$ cat src/rtl/serial_deser_pkg.sv
// rtl/serial_deser_pkg.sv - shared types and frame-format constants for serial_deser
// Frame length depends on SERIAL_DESER_PARITY_EN (adds one even-parity bit per byte).
package serial_deser_pkg;

    typedef enum logic {
        HUNT = 1'b0,
        LOCK = 1'b1
    } state_t;

    localparam logic [7:0] SYNC_WORD_DEFAULT = 8'hA5;
    localparam int DATA_BITS = 8;
`ifdef SERIAL_DESER_PARITY_EN
    localparam int PARITY_BITS = 1;
`else
    localparam int PARITY_BITS = 0;
`endif
    localparam int FRAME_BITS = DATA_BITS + PARITY_BITS;
    localparam int CNT_W      = 4;

endpackage

$ cat src/rtl/serial_deser.sv
// rtl/serial_deser.sv - sync-word hunting serial-to-byte deserializer
// Optional even parity per byte selected by SERIAL_DESER_PARITY_EN.
module serial_deser
    import serial_deser_pkg::*;
#(
    parameter logic [7:0] SYNC_WORD = SYNC_WORD_DEFAULT
) (
    input  logic       clk,
    input  logic       rst,
    input  logic       d_in,
    input  logic       bit_en,
    input  logic       flush,
    output logic [7:0] data_out,
    output logic       data_valid,
    output logic       sync_found,
    output logic       locked,
    output logic [7:0] frame_cnt,
    output logic       parity_err
);

    localparam int             DW       = FRAME_BITS - 1;
    localparam logic [CNT_W-1:0] LAST_BIT = CNT_W'(FRAME_BITS - 1);
    localparam logic [CNT_W-1:0] FILL_MAX = CNT_W'(8);

    state_t           state;
    // Only the last seven hunt bits need storage; the incoming bit completes the window.
    logic [6:0]       shreg;
    logic [CNT_W-1:0] fill_cnt;
    logic [CNT_W-1:0] bit_cnt;
    logic [DW-1:0]    dreg;

    logic [7:0] hunt_window;
    logic [7:0] byte_next;
    logic       par_bad;
    logic       last_bit;

    assign hunt_window = {shreg, d_in};
    assign last_bit    = (bit_cnt == LAST_BIT);

`ifdef SERIAL_DESER_PARITY_EN
    assign byte_next = dreg;
    assign par_bad   = ^{dreg, d_in};
`else
    assign byte_next = {dreg, d_in};
    assign par_bad   = 1'b0;
`endif

    always_ff @(posedge clk or negedge rst) begin
        if (!rst) begin
            state      <= HUNT;
            shreg      <= '0;
            fill_cnt   <= '0;
            bit_cnt    <= '0;
            dreg       <= '0;
            data_out   <= 8'h00;
            data_valid <= 1'b0;
            sync_found <= 1'b0;
            locked     <= 1'b0;
            frame_cnt  <= 8'h00;
            parity_err <= 1'b0;
        end else begin
            data_valid <= 1'b0;
            sync_found <= 1'b0;
            parity_err <= 1'b0;
            if (flush) begin
                state    <= HUNT;
                locked   <= 1'b0;
                shreg    <= '0;
                fill_cnt <= '0;
                bit_cnt  <= '0;
                dreg     <= '0;
            end else if (bit_en) begin
                if (state == HUNT) begin
                    shreg <= hunt_window[6:0];
                    if (fill_cnt < FILL_MAX) begin
                        fill_cnt <= fill_cnt + CNT_W'(1);
                    end
                    // fill_cnt >= 7 means this bit is at least the eighth since entering HUNT.
                    if ((fill_cnt >= CNT_W'(7)) && (hunt_window == SYNC_WORD)) begin
                        state      <= LOCK;
                        locked     <= 1'b1;
                        sync_found <= 1'b1;
                        bit_cnt    <= '0;
                    end
                end else begin
                    dreg <= {dreg[DW-2:0], d_in};
                    if (last_bit) begin
                        bit_cnt    <= '0;
                        data_out   <= byte_next;
                        data_valid <= 1'b1;
                        frame_cnt  <= frame_cnt + 8'd1;
                        if (par_bad) begin
                            parity_err <= 1'b1;
                            state      <= HUNT;
                            locked     <= 1'b0;
                            shreg      <= '0;
                            fill_cnt   <= '0;
                        end
                    end else begin
                        bit_cnt <= bit_cnt + CNT_W'(1);
                    end
                end
            end
        end
    end

endmodule

$ cat config.mk
export PLATFORM = ihp-sg13g2
export DESIGN_NAME = serial_deser
export DESIGN_NICKNAME = d
export VERILOG_FILES = /design/src/rtl/serial_deser_pkg.sv /design/src/rtl/serial_deser.sv
export SDC_FILE = /design/constraint.sdc
export NUM_CORES = 1
export LEC_CHECK = 0
export BUFFER_PORTS_ARGS = -buffer_cell sg13g2_buf_2
export CAP_MARGIN = 20
export CORE_ASPECT_RATIO = 1.25
export CORE_UTILIZATION = 56
export CTS_CLUSTER_DIAMETER = 150
export DETAILED_ROUTE_END_ITERATION = 10
export GPL_ROUTABILITY_DRIVEN = 0
export PLACE_DENSITY = 0.8
export SLEW_MARGIN = 20
export SYNTH_ARGS = -nofsm -noshare
export SYNTH_HDL_FRONTEND = slang
export SYNTH_SLANG_ARGS = --single-unit
$ cat constraint.sdc
create_clock -name clk -period 1.5 [get_ports clk]
set_input_delay 0.15 -clock clk [delete_from_list [all_inputs] [get_ports clk]]
set_output_delay 0.15 -clock clk [all_outputs]
set_load 0.03 [all_outputs]
==> out/qor.csv, run 1 <==
stage,metric,value,unit
clock_network,clock_path_buffers,2,
synth,yosys.area.top_type,dfrbpq_1,
global_route,grt_util_all_layers,5.974,%
layout,most-common-layout-cells,"dfrbpq_1, nand2_1, buf_2",
pwr,p_per_area,552.3,nW/um^2
synth,synth_flop_cell,dfrbpq_1,
synth,synthTopCellsByArea,"dfrbpq_1, nand2_1, mux2_1, a21oi_1, nor2_1",
sta,tns,0,ns
sta,slew_violations,0,
layout,final_cell_area,3718,sq um
sta,period_needed,1.283,ns
synth,synth_area_per_cell,19.70,sq um
clock_network,htreeDepth,3,
detailed_routing,viasPerCell,6.089,
synth,syn_nets,174,
sta,post-route-period-util,85.55,%
worst_setup_path,path_class,flip-flop to flip-flop,
global_route,grt_pass1_wl,7999,um
synth,yosysWarnings,1,
sta,skew,0.004383,ns
clock_network,cts_hold_buf,0,
synth,synth-xor-area-share,4.796,%
die,fp.coreArea,5708,sq um
detailed_routing,wl_per_cell,23.47,um
layout,multi_input_area,1150,sq um
job,cap_violations,0,
clock_network,cts-buffers-inserted,9,
global_route,grt-ovfl-total,0,
layout,n_antenna_cell,0,
clock_network,root_buffer,buf_4,
global_route,grt_pass1_vias,1276,
layout,nets,215,
worst_setup_path,arrival,1.39,ns
die,start_util,58.33,%
synth,synth-simple-area-share,18.31,%
die,die_h,121.2,um
clock_network,ctsResizeCount,0,
layout,drive_gt1_share,16.36,%
detailed_routing,postRouteAntennaNets,0,
synth,synth_cell_type_count,26,
global_route,grt_max_degree,9,
worst_setup_path,crit_fanout,6,
outcome,outcome,"finished, final reports clean",
placed_design,dp_hpwl,3814,um
synth,synth_top_area_share,61.80,%
layout,seq_area,2058,sq um
synth,synthMuxAreaShare,4.905,%
worst_setup_path,required,1.61,ns
synth,ys_seq_elements,42,
detailed_routing,drt_iter0_drc,86,
synth,synth-compound-area-share,6.540,%
worst_hold_path,hold_class,primary input to flip-flop,
synth,synth_comb_area_leader,simple AND/OR/NAND/NOR gates,
layout,n_fill_cell,266,
pwr,ir_worst_vdd,3.098,mV
sta,setup_viol,0,
die,num_rows,22,
placed_design,numPortBuffers,23,
clock_network,insertion_delay,0.22,ns
layout,final_cells,214,
clock_network,postCtsSetupBuffers,0,
die,num_tap_cells,0,
layout,syn_to_final_growth,11.66,%
worst_setup_path,crit_slowest_cell,nor4_2,
pwr,cellLeakagePower,144.2,nW
worst_setup_path,startpoint_type,flip-flop,
synth,netlist_instances,169,
placed_design,dpl_cell_area,3554,sq um
clock_network,clock_sinks,42,
global_route,antenna_found_initial,0,
clock_network,clk_pin_slew,0.04,ns
worst_setup_path,max_stage_delay,0.27,ns
detailed_routing,drc,0,
detailed_routing,drt_first_pass_iters,4,
sta,worst_pin_slew,0.3325,ns
pwr,power,2.053,mW
sta,rsz0062_at_grt,no,
worst_setup_path,path_cells,nand3_1 -> nor4_2 -> and3_1 -> nand4_1 -> xnor2_1,
sta,clock.fmax,0.7793,GHz
detailed_routing,wl,5022,um
layout,final_common_cell,dfrbpq_1,
die,dieWidth,104.0,um
sta,relSlewSlack,86.74,%
die,io_pins,25,
die,fp.dieArea,12600,sq um
synth,synth_area,3329,sq um
worst_setup_path,cp-end-kind,flip-flop,
detailed_routing,num_vias,1303,
sta,hold_viol_final,0,
placed_design,dpl.cell_count,199,
synth,seq_area_frac_synth,61.80,%
sta,drv_fanout,0,
clock_network,tritoncts,done,
[cell type report]
cell class	instances	share of cell area, %
multi-input combinational	114	30.94
inverter	5	0.7321
sequential	42	55.34
timing repair buffer	37	8.394
clock inverter	6	0.8785
clock buffer	9	3.514
tie	1	0.1952
[metal layers]
| layer | global-route usage [%] | wire length [um] | vias to the layer above |
|---|---|---|---|
| Metal3 | 7.994 | 2000 | 16 |
| Metal5 | 0 | 0 | - |
| Metal1 | - | - | 690 |
| Metal2 | 17.26 | 2991 | 597 |
| Metal4 | 0 | 31 | 0 |
[path summary, 6_finish.rpt]
path	start	depth (start not counted)	endpoint	slack (ns)
setup / recovery	bit_cnt[0]	5	frame_cnt[5]	0.22
hold / removal	d_in	3	shreg[0]	0.13
setup reg to reg	bit_cnt[0]	5	frame_cnt[5]	0.22
hold reg to reg	frame_cnt[6]	1	frame_cnt[6]	0.29
max in group asynchronous	rst	3	data_out[3]	0.86
min in group asynchronous	rst	1	bit_cnt[1]	0.16
[flip-flops by register name, summed over array words and instances, names as in the netlist]
register,flops
bit_cnt,4
data_valid,1
state,1
fill_cnt,4
frame_cnt,8
shreg,7
sync_found,1
locked,1
data_out,8
dreg,7
[metrics by stage]
step / setup slack [ns] / util [%] / hold WS (ns)
floorplan: 0.3505 / - / 0.2470
global placement: 0.3074 / 62.27 / 0.2701
detailed placement: 0.2018 / 62.27 / 0.2770
CTS: 0.2020 / 65.13 / 0.1253
global route: 0.09558 / 65.13 / 0.1270
finish: 0.2168 / 65.13 / 0.1335
[cell usage after synthesis (all sizes together), types with 3 or more instances]
cell type,n
nor2,12
buf,7
a21oi,17
nor3,4
xnor2,6
nand2,37
dfrbpq,42
and4,3
xor2,5
nor2b,4
inv,5
nand3,4
mux2,9
[critical path, delay by kind of cell (launching register included)]
family / cells / cell delay, ns
and+or+nand+nor: 4 / 0.82
DFF: 1 / 0.24
xor gates and xnor gates: 1 / 0.12
[logic make-up after synthesis]
family                 Yosys count
multiplexers                     9
AO/OA/AOI/OAI                   22
AND/OR/NAND/NOR                 72
buffers and inverters           12
XOR/XNOR                        11
other                            1
flip-flops                      42
[power breakdown]
group / total, mW / switching, mW / internal [mW]
sequential: 1.52 / 0.00508 / 1.52
combinational: 0.0509 / 0.0359 / 0.0150
clock: 0.477 / 0.245 / 0.232
Power figures use the tool's default switching activity.
==> inputs of run 2 (changes only) <==
--- a/config.mk
+++ b/config.mk
@@ -6,7 +6,9 @@
 export NUM_CORES = 1
 export LEC_CHECK = 0
+export ABC_AREA = 1
 export BUFFER_PORTS_ARGS = -buffer_cell sg13g2_buf_2
 export CAP_MARGIN = 20
 export CORE_ASPECT_RATIO = 1.25
+export CORE_MARGIN = 20
 export CORE_UTILIZATION = 56
 export CTS_CLUSTER_DIAMETER = 150
==> constraint.sdc (replaced) <==
create_clock -name clk -period 1.5 [get_ports clk]
set_input_delay 0.225 -clock clk [delete_from_list [all_inputs] [get_ports clk]]
set_output_delay 0.225 -clock clk [all_outputs]
set_load 0.03 [all_outputs]
==> out/qor.csv, run 2 <==
stage,metric,value,unit
global_route,grt_pass1_vias,1407,
detailed_routing,wl_metal2,2877,um
sta,worst_pin_slew,0.3564,ns
worst_setup_path,crit-reg2reg-launch,bit_cnt[0],
layout,nets,250,
synth,syn_nets,207,
detailed_routing,dr_wl_metal4,71,um
worst_setup_path,cp-end-kind,flip-flop,
detailed_routing,viasPerCell,5.570,
sta,slew_violations,0,
synth,synth_top_area_share,59.84,%
placed_design,dp_hpwl,4004,um
pwr,p_per_area,533.9,nW/um^2
clock_network,clock_sinks,42,
sta,clock.fmax,0.9167,GHz
sta,drv_fanout,0,
clock_network,htreeDepth,3,
die,start_util,59.40,%
clock_network,insertion_delay,0.23,ns
layout,final_util,66.33,%
sta,post-route-period-util,72.72,%
die,fp.coreArea,5788,sq um
synth,yosysWarnings,1,
synth,synth_cell_type_count,25,
outcome,outcome,"finished, final reports clean",
layout,final_common_cell,dfrbpq_1,
synth,yosysMostFrequentCell,dfrbpq_1,
worst_hold_path,worstHoldPathCells,3,
worst_setup_path,rr_worst_depth,6,
global_route,grt_max_degree,9,
detailed_routing,wl_per_cell,20.63,um
detailed_routing,postRouteAntennaNets,0,
placed_design,dpl_cell_area,3676,sq um
worst_setup_path,timing.reg2reg.setup_slack,0.41,ns
layout,n_antenna_cell,0,
detailed_routing,drt_iter0_drc,43,
synth,synth_area,3438,sq um
worst_setup_path,startpoint_type,flip-flop,
global_route,grt_pass1_wl,8431,um
global_route,antenna_found_initial,0,
worst_setup_path,required,1.60,ns
placed_design,dpl.cell_count,234,
placed_design,post-place-ws,0.4009,ns
pwr,ir_worst_vdd,3.295,mV
pwr,cellLeakagePower,136.3,nW
synth,synth_common_cells,"dfrbpq_1, inv_1, nand3_1, nand2_1, nor2_1",
detailed_routing,drt_first_pass_iters,4,
worst_hold_path,min_delay_worst_endpoint,bit_cnt[0],
worst_setup_path,r2r-end,data_out[1],
layout,top_regs,"data_out: 8 flops, frame_cnt: 8 flops",
layout,most-common-layout-cells,"dfrbpq_1, inv_1, buf_2",
sta,rsz0062_at_grt,no,
layout,drive_gt1_share,19.28,%
detailed_routing,drc,0,
worst_hold_path,worstHoldStart,bit_en,
detailed_routing,wl,5137,um
die,fp.dieArea,14050,sq um
sta,hold_viol_final,0,
die,num_tap_cells,0,
synth,synth_area_per_cell,17.02,sq um
worst_setup_path,arrival,1.19,ns
sta,setup_viol,0,
clock_network,tritoncts,done,
die,dieWidth,110.1,um
layout,final_cells,249,
layout,syn_to_final_growth,11.66,%
detailed_routing,num_vias,1387,
synth,ys_seq_elements,42,
clock_network,cts-buffers-inserted,9,
sta,period_needed,1.091,ns
sta,skew,0.008076,ns
sta,relSlewSlack,85.79,%
layout,final_cell_area,3839,sq um
job,cap_violations,0,
sta,setup_slack,0.4091,ns
placed_design,numPortBuffers,23,
worst_setup_path,path_class,flip-flop to flip-flop,
global_route,grt_util_all_layers,5.547,%
clock_network,clk_pin_slew,0.05,ns
synth,seq_area_frac_synth,59.84,%
clock_network,root_buffer,buf_4,
die,io_pins,25,
pwr,power,2.050,mW
sta,tns,0,ns
sta,timing.hold.ws,0.2030,ns
clock_network,postCtsSetupBuffers,0,
synth,synthTopCellsByArea,"dfrbpq_1, nand3_1, o21ai_1, inv_1, nand2_1",
clock_network,clock_path_buffers,2,
die,num_rows,22,
detailed_routing,wl_metal3,2188,um
synth,yosys.area.top_type,dfrbpq_1,
synth,synth_flop_cell,dfrbpq_1,
worst_setup_path,crit_fanout,8,
die,die_h,127.6,um
synth,netlist_instances,202,
clock_network,ctsResizeCount,0,
global_route,grt-ovfl-total,0,
worst_hold_path,hold_class,primary input to flip-flop,
clock_network,cts_hold_buf,0,
run 2: changes by cell type after synthesis, moves of 5 or more:
| cell | change |
|---|---|
| o21ai_1 | +16 |
| nand2_1 | -17 |
| nor2_2 | +5 |
| nand3_1 | +18 |
| inv_1 | +23 |
| nor2_1 | +6 |
| mux2_1 | -9 |
run 2: layout make-up:
class                           instances  area, sq um
Timing Repair Buffer                   37        313.9
Inverter                               32        185.1
Sequential cell                        42         2058
Fill cell                             301         1949
Multi-Input combinational cell        122         1112
Tie cell                                1        7.258
Clock buffer                            9        130.6
Clock inverter                          6        32.66
run 2: cells by family after synthesis:
group | after synthesis | share of synthesized area (%)
compound gates | 31 | 8.179
simple gates | 84 | 21.21
flops | 42 | 59.84
xor+xnor | 7 | 2.955
buf+inv | 37 | 7.599
other cells | 1 | 0.2111
run 2: metal layers:
layer   vias up  GRT usage [%]  part of all wire (%)
Metal5        -              0                     0
Metal4        0              0                   1.4
Metal3       21          8.469                    43
Metal2      592          14.60                    56
Metal1      774              -                     -
run 2: worst max-delay path by stage:
stage	start	cells after the start	endpoint
after floorplan	flush	7	frame_cnt[5]
after global placement	bit_en	9	data_out[4]
after detailed placement	bit_en	9	data_out[1]
after CTS	bit_cnt[0]	6	data_out[1]
after global routing	bit_cnt[0]	6	data_out[1]
final	bit_cnt[0]	6	data_out[1]
run 2: critical path, cell delays in order (launching register included):
cell,delay [ns]
dfrbpq_1,0.23
nand3_1,0.16
nor2_2,0.16
buf_1,0.13
buf_1,0.16
nor2_1,0.06
a21oi_1,0.06
run 2: power by group:
part	switching, mW	internal [mW]
logic	0.0394	0.0130
registers	0.00322	1.51
clock network	0.251	0.232
total	0.294	1.76
==> inputs of run 3 (changes only) <==
- CORE_UTILIZATION: 56 -> 51
- PLACE_DENSITY: 0.8 -> 0.77
- clock period: 1.5 -> 0.9 ns (I/O delays scaled with it)
==> out/qor.csv, run 3 (synthesized netlist as in run 2, its figures left out) <==
stage,metric,value,unit
worst_setup_path,required,1.00,ns
detailed_routing,drt_iter0_drc,87,
worst_setup_path,cp-end-kind,flip-flop,
global_route,grt_util_all_layers,5.534,%
clock_network,root_buffer,buf_4,
worst_setup_path,cp.buffers_inverters,3,
job,cap_violations,0,
global_route,grt_pass1_vias,1568,
global_route,gr-usage-metal2,13.95,%
outcome,outcome,"finished, final reports clean",
pwr,ir_worst_vdd,8.496,mV
global_route,grt_pass1_wl,9007,um
pwr,power_frac_comb,3.6,%
clock_network,htreeDepth,3,
worst_setup_path,crit_start,state,
sta,relSlewSlack,91.84,%
worst_setup_path,crit-reg2reg-launch,state,
detailed_routing,drc,0,
placed_design,post-place-ws,-0.06536,ns
layout,final_cells,284,
detailed_routing,viasPerCell,5.479,
detailed_routing,postRouteAntennaNets,0,
sta,worst_pin_slew,0.2046,ns
pwr,seq_power_share,72.9,%
die,start_util,54.20,%
pwr,power,3.458,mW
worst_hold_path,worstHoldPathCells,3,
clock_network,cts-buffers-inserted,9,
layout,top_regs,"data_out: 8 flops, frame_cnt: 8 flops",
worst_setup_path,startpoint_type,flip-flop,
layout,drive_gt1_share,28.52,%
global_route,grt-busiest-layer,Metal2,
worst_setup_path,cp_top_family,simple AND/OR/NAND/NOR gates,
die,fp.coreArea,6343,sq um
sta,setup_slack,0.02567,ns
worst_setup_path,cp.depth,8,
pwr,clkPwrFrac,23.5,%
worst_setup_path,arrival,0.98,ns
die,dieWidth,113.4,um
die,num_tap_cells,0,
layout,final_util,69.02,%
global_route,grt-ovfl-total,0,
worst_setup_path,timing.reg2reg.setup_slack,0.03,ns
layout,n_antenna_cell,0,
detailed_routing,num_vias,1556,
worst_setup_path,endpoint,data_out[4],
layout,n_fill_cell,294,
clock_network,cts_hold_buf,0,
die,fp.dieArea,14950,sq um
worst_hold_path,hold_class,primary input to flip-flop,
clock_network,clock_sinks,42,
global_route,use_metal3,8.728,%
die,num_rows,23,
placed_design,dpl.cell_count,261,
sta,drv_fanout,0,
layout,most-common-layout-cells,"dfrbpq_1, inv_1, buf_1",
worst_setup_path,max_stage_delay,0.20,ns
placed_design,dp_hpwl,4275,um
clock_network,tritoncts,done,
pwr,p_per_area,789.9,nW/um^2
layout,nets,285,
sta,rsz0062_at_grt,yes,
detailed_routing,wl_per_cell,20.44,um
clock_network,clock_path_buffers,2,
pwr,cellLeakagePower,153.2,nW
layout,final_cell_area,4378,sq um
pwr,swShare,14.56,%
sta,slew_violations,0,
sta,setup_viol,0,
worst_setup_path,crit_fanout,5,
global_route,antenna_found_initial,0,
detailed_routing,wl,5804,um
layout,seq_area,2059,sq um
global_route,grtUsagemetal4,0,%
worst_setup_path,path_cells,nand2_2 -> inv_4 -> nand2_2 -> nor2_2 -> buf_8 -> buf_8 -> nor2_2 -> a21oi_2,
layout,multi_input_area,1199,sq um
layout,syn_to_final_growth,27.34,%
pwr,p_sw,503.6,uW
sta,clock.fmax,1.144,GHz
sta,hold_viol_final,0,
global_route,grt_max_degree,9,
detailed_routing,drt_first_pass_iters,4,
clock_network,clk_pin_slew,0.05,ns
clock_network,insertion_delay,0.23,ns
sta,post-route-period-util,97.15,%
placed_design,dpl_cell_area,3992,sq um
worst_setup_path,rr_worst_depth,8,
sta,skew,0.005703,ns
worst_setup_path,crit_slowest_cell,dfrbpq_2,
pwr,internal-power,2.954,mW
die,die_h,131.8,um
die,io_pins,25,
worst_setup_path,path_class,flip-flop to flip-flop,
layout,final_common_cell,dfrbpq_1,
worst_setup_path,r2r-end,data_out[4],
placed_design,numPortBuffers,23,
sta,period_needed,0.8743,ns
==> run 3: cell types whose count changed in the layout (fill, tap and decap cells not counted), moves of 2 or more <==
cell / previous run / this run
nor3_1: 5 / 3
nor2_2: 5 / 14
buf_8: 0 / 9
nor3_2: 1 / 3
nor2_1: 18 / 9
a21oi_1: 14 / 8
a21oi_2: 0 / 6
buf_2: 25 / 27
buf_1: 12 / 34
==> run 3: worst min-delay path by stage <==
stage | startpoint | endpoint | slack [ns]
2_1_floorplan | rst | bit_cnt[0] | 0.23
3_3_place_gp | dreg[5] | dreg[6] | 0.28
3_5_place_dp | dreg[5] | dreg[6] | 0.29
4_1_cts | d_in | data_out[0] | 0.10
5_1_grt | bit_en | bit_cnt[0] | 0.10
6_report | d_in | data_out[0] | 0.12
==> run 3: power groups by stage <==
stage / clock network, mW / registers, mW / logic, mW
finish: 0.811 / 2.52 / 0.125
global route: 0.912 / 2.52 / 0.138
CTS: 0.837 / 2.52 / 0.124
detailed placement: 0 / 2.55 / 0.121
global placement: 0 / 2.55 / 0.119
floorplan: 0 / 2.56 / 0.0433
==> run 3: worst reg2reg max path: stages, from the launching register on <==
cell	delay, ns
dfrbpq_2	0.20
nand2_2	0.06
inv_4	0.03
nand2_2	0.04
nor2_2	0.12
buf_8	0.13
buf_8	0.08
nor2_2	0.03
a21oi_2	0.06
==> run 3: what timing repair did <==
action	in CTS	in global routing
setup buffers	3	5
gates resized for setup	3	25
pin swaps	3	4
endpoints found under the setup margin	9	27
==> run 3: per-layer routing <==
layer / vias up / wire [um]
Metal5: - / 0
Metal1: 847 / -
Metal2: 680 / 3209
Metal4: 0 / 148
Metal3: 29 / 2445
==> run 3: final cells by class <==
| cell class | instances | share of cell area, % |
|---|---|---|
| clock inverter | 6 | 0.7460 |
| inverter | 32 | 4.227 |
| timing repair buffer | 72 | 17.45 |
| sequential | 42 | 47.04 |
| tie | 1 | 0.1658 |
| multi-input combinational | 122 | 27.39 |
| clock buffer | 9 | 2.984 |
==> run 3: through the flow <==
stage	TNS (ns)	hold WS, ns
floorplan	0	0.2320
finish	0	0.1163
CTS	0	0.1040
global placement	-0.04872	0.2775
global route	-0.2764	0.1035
detailed placement	-0.4144	0.2864
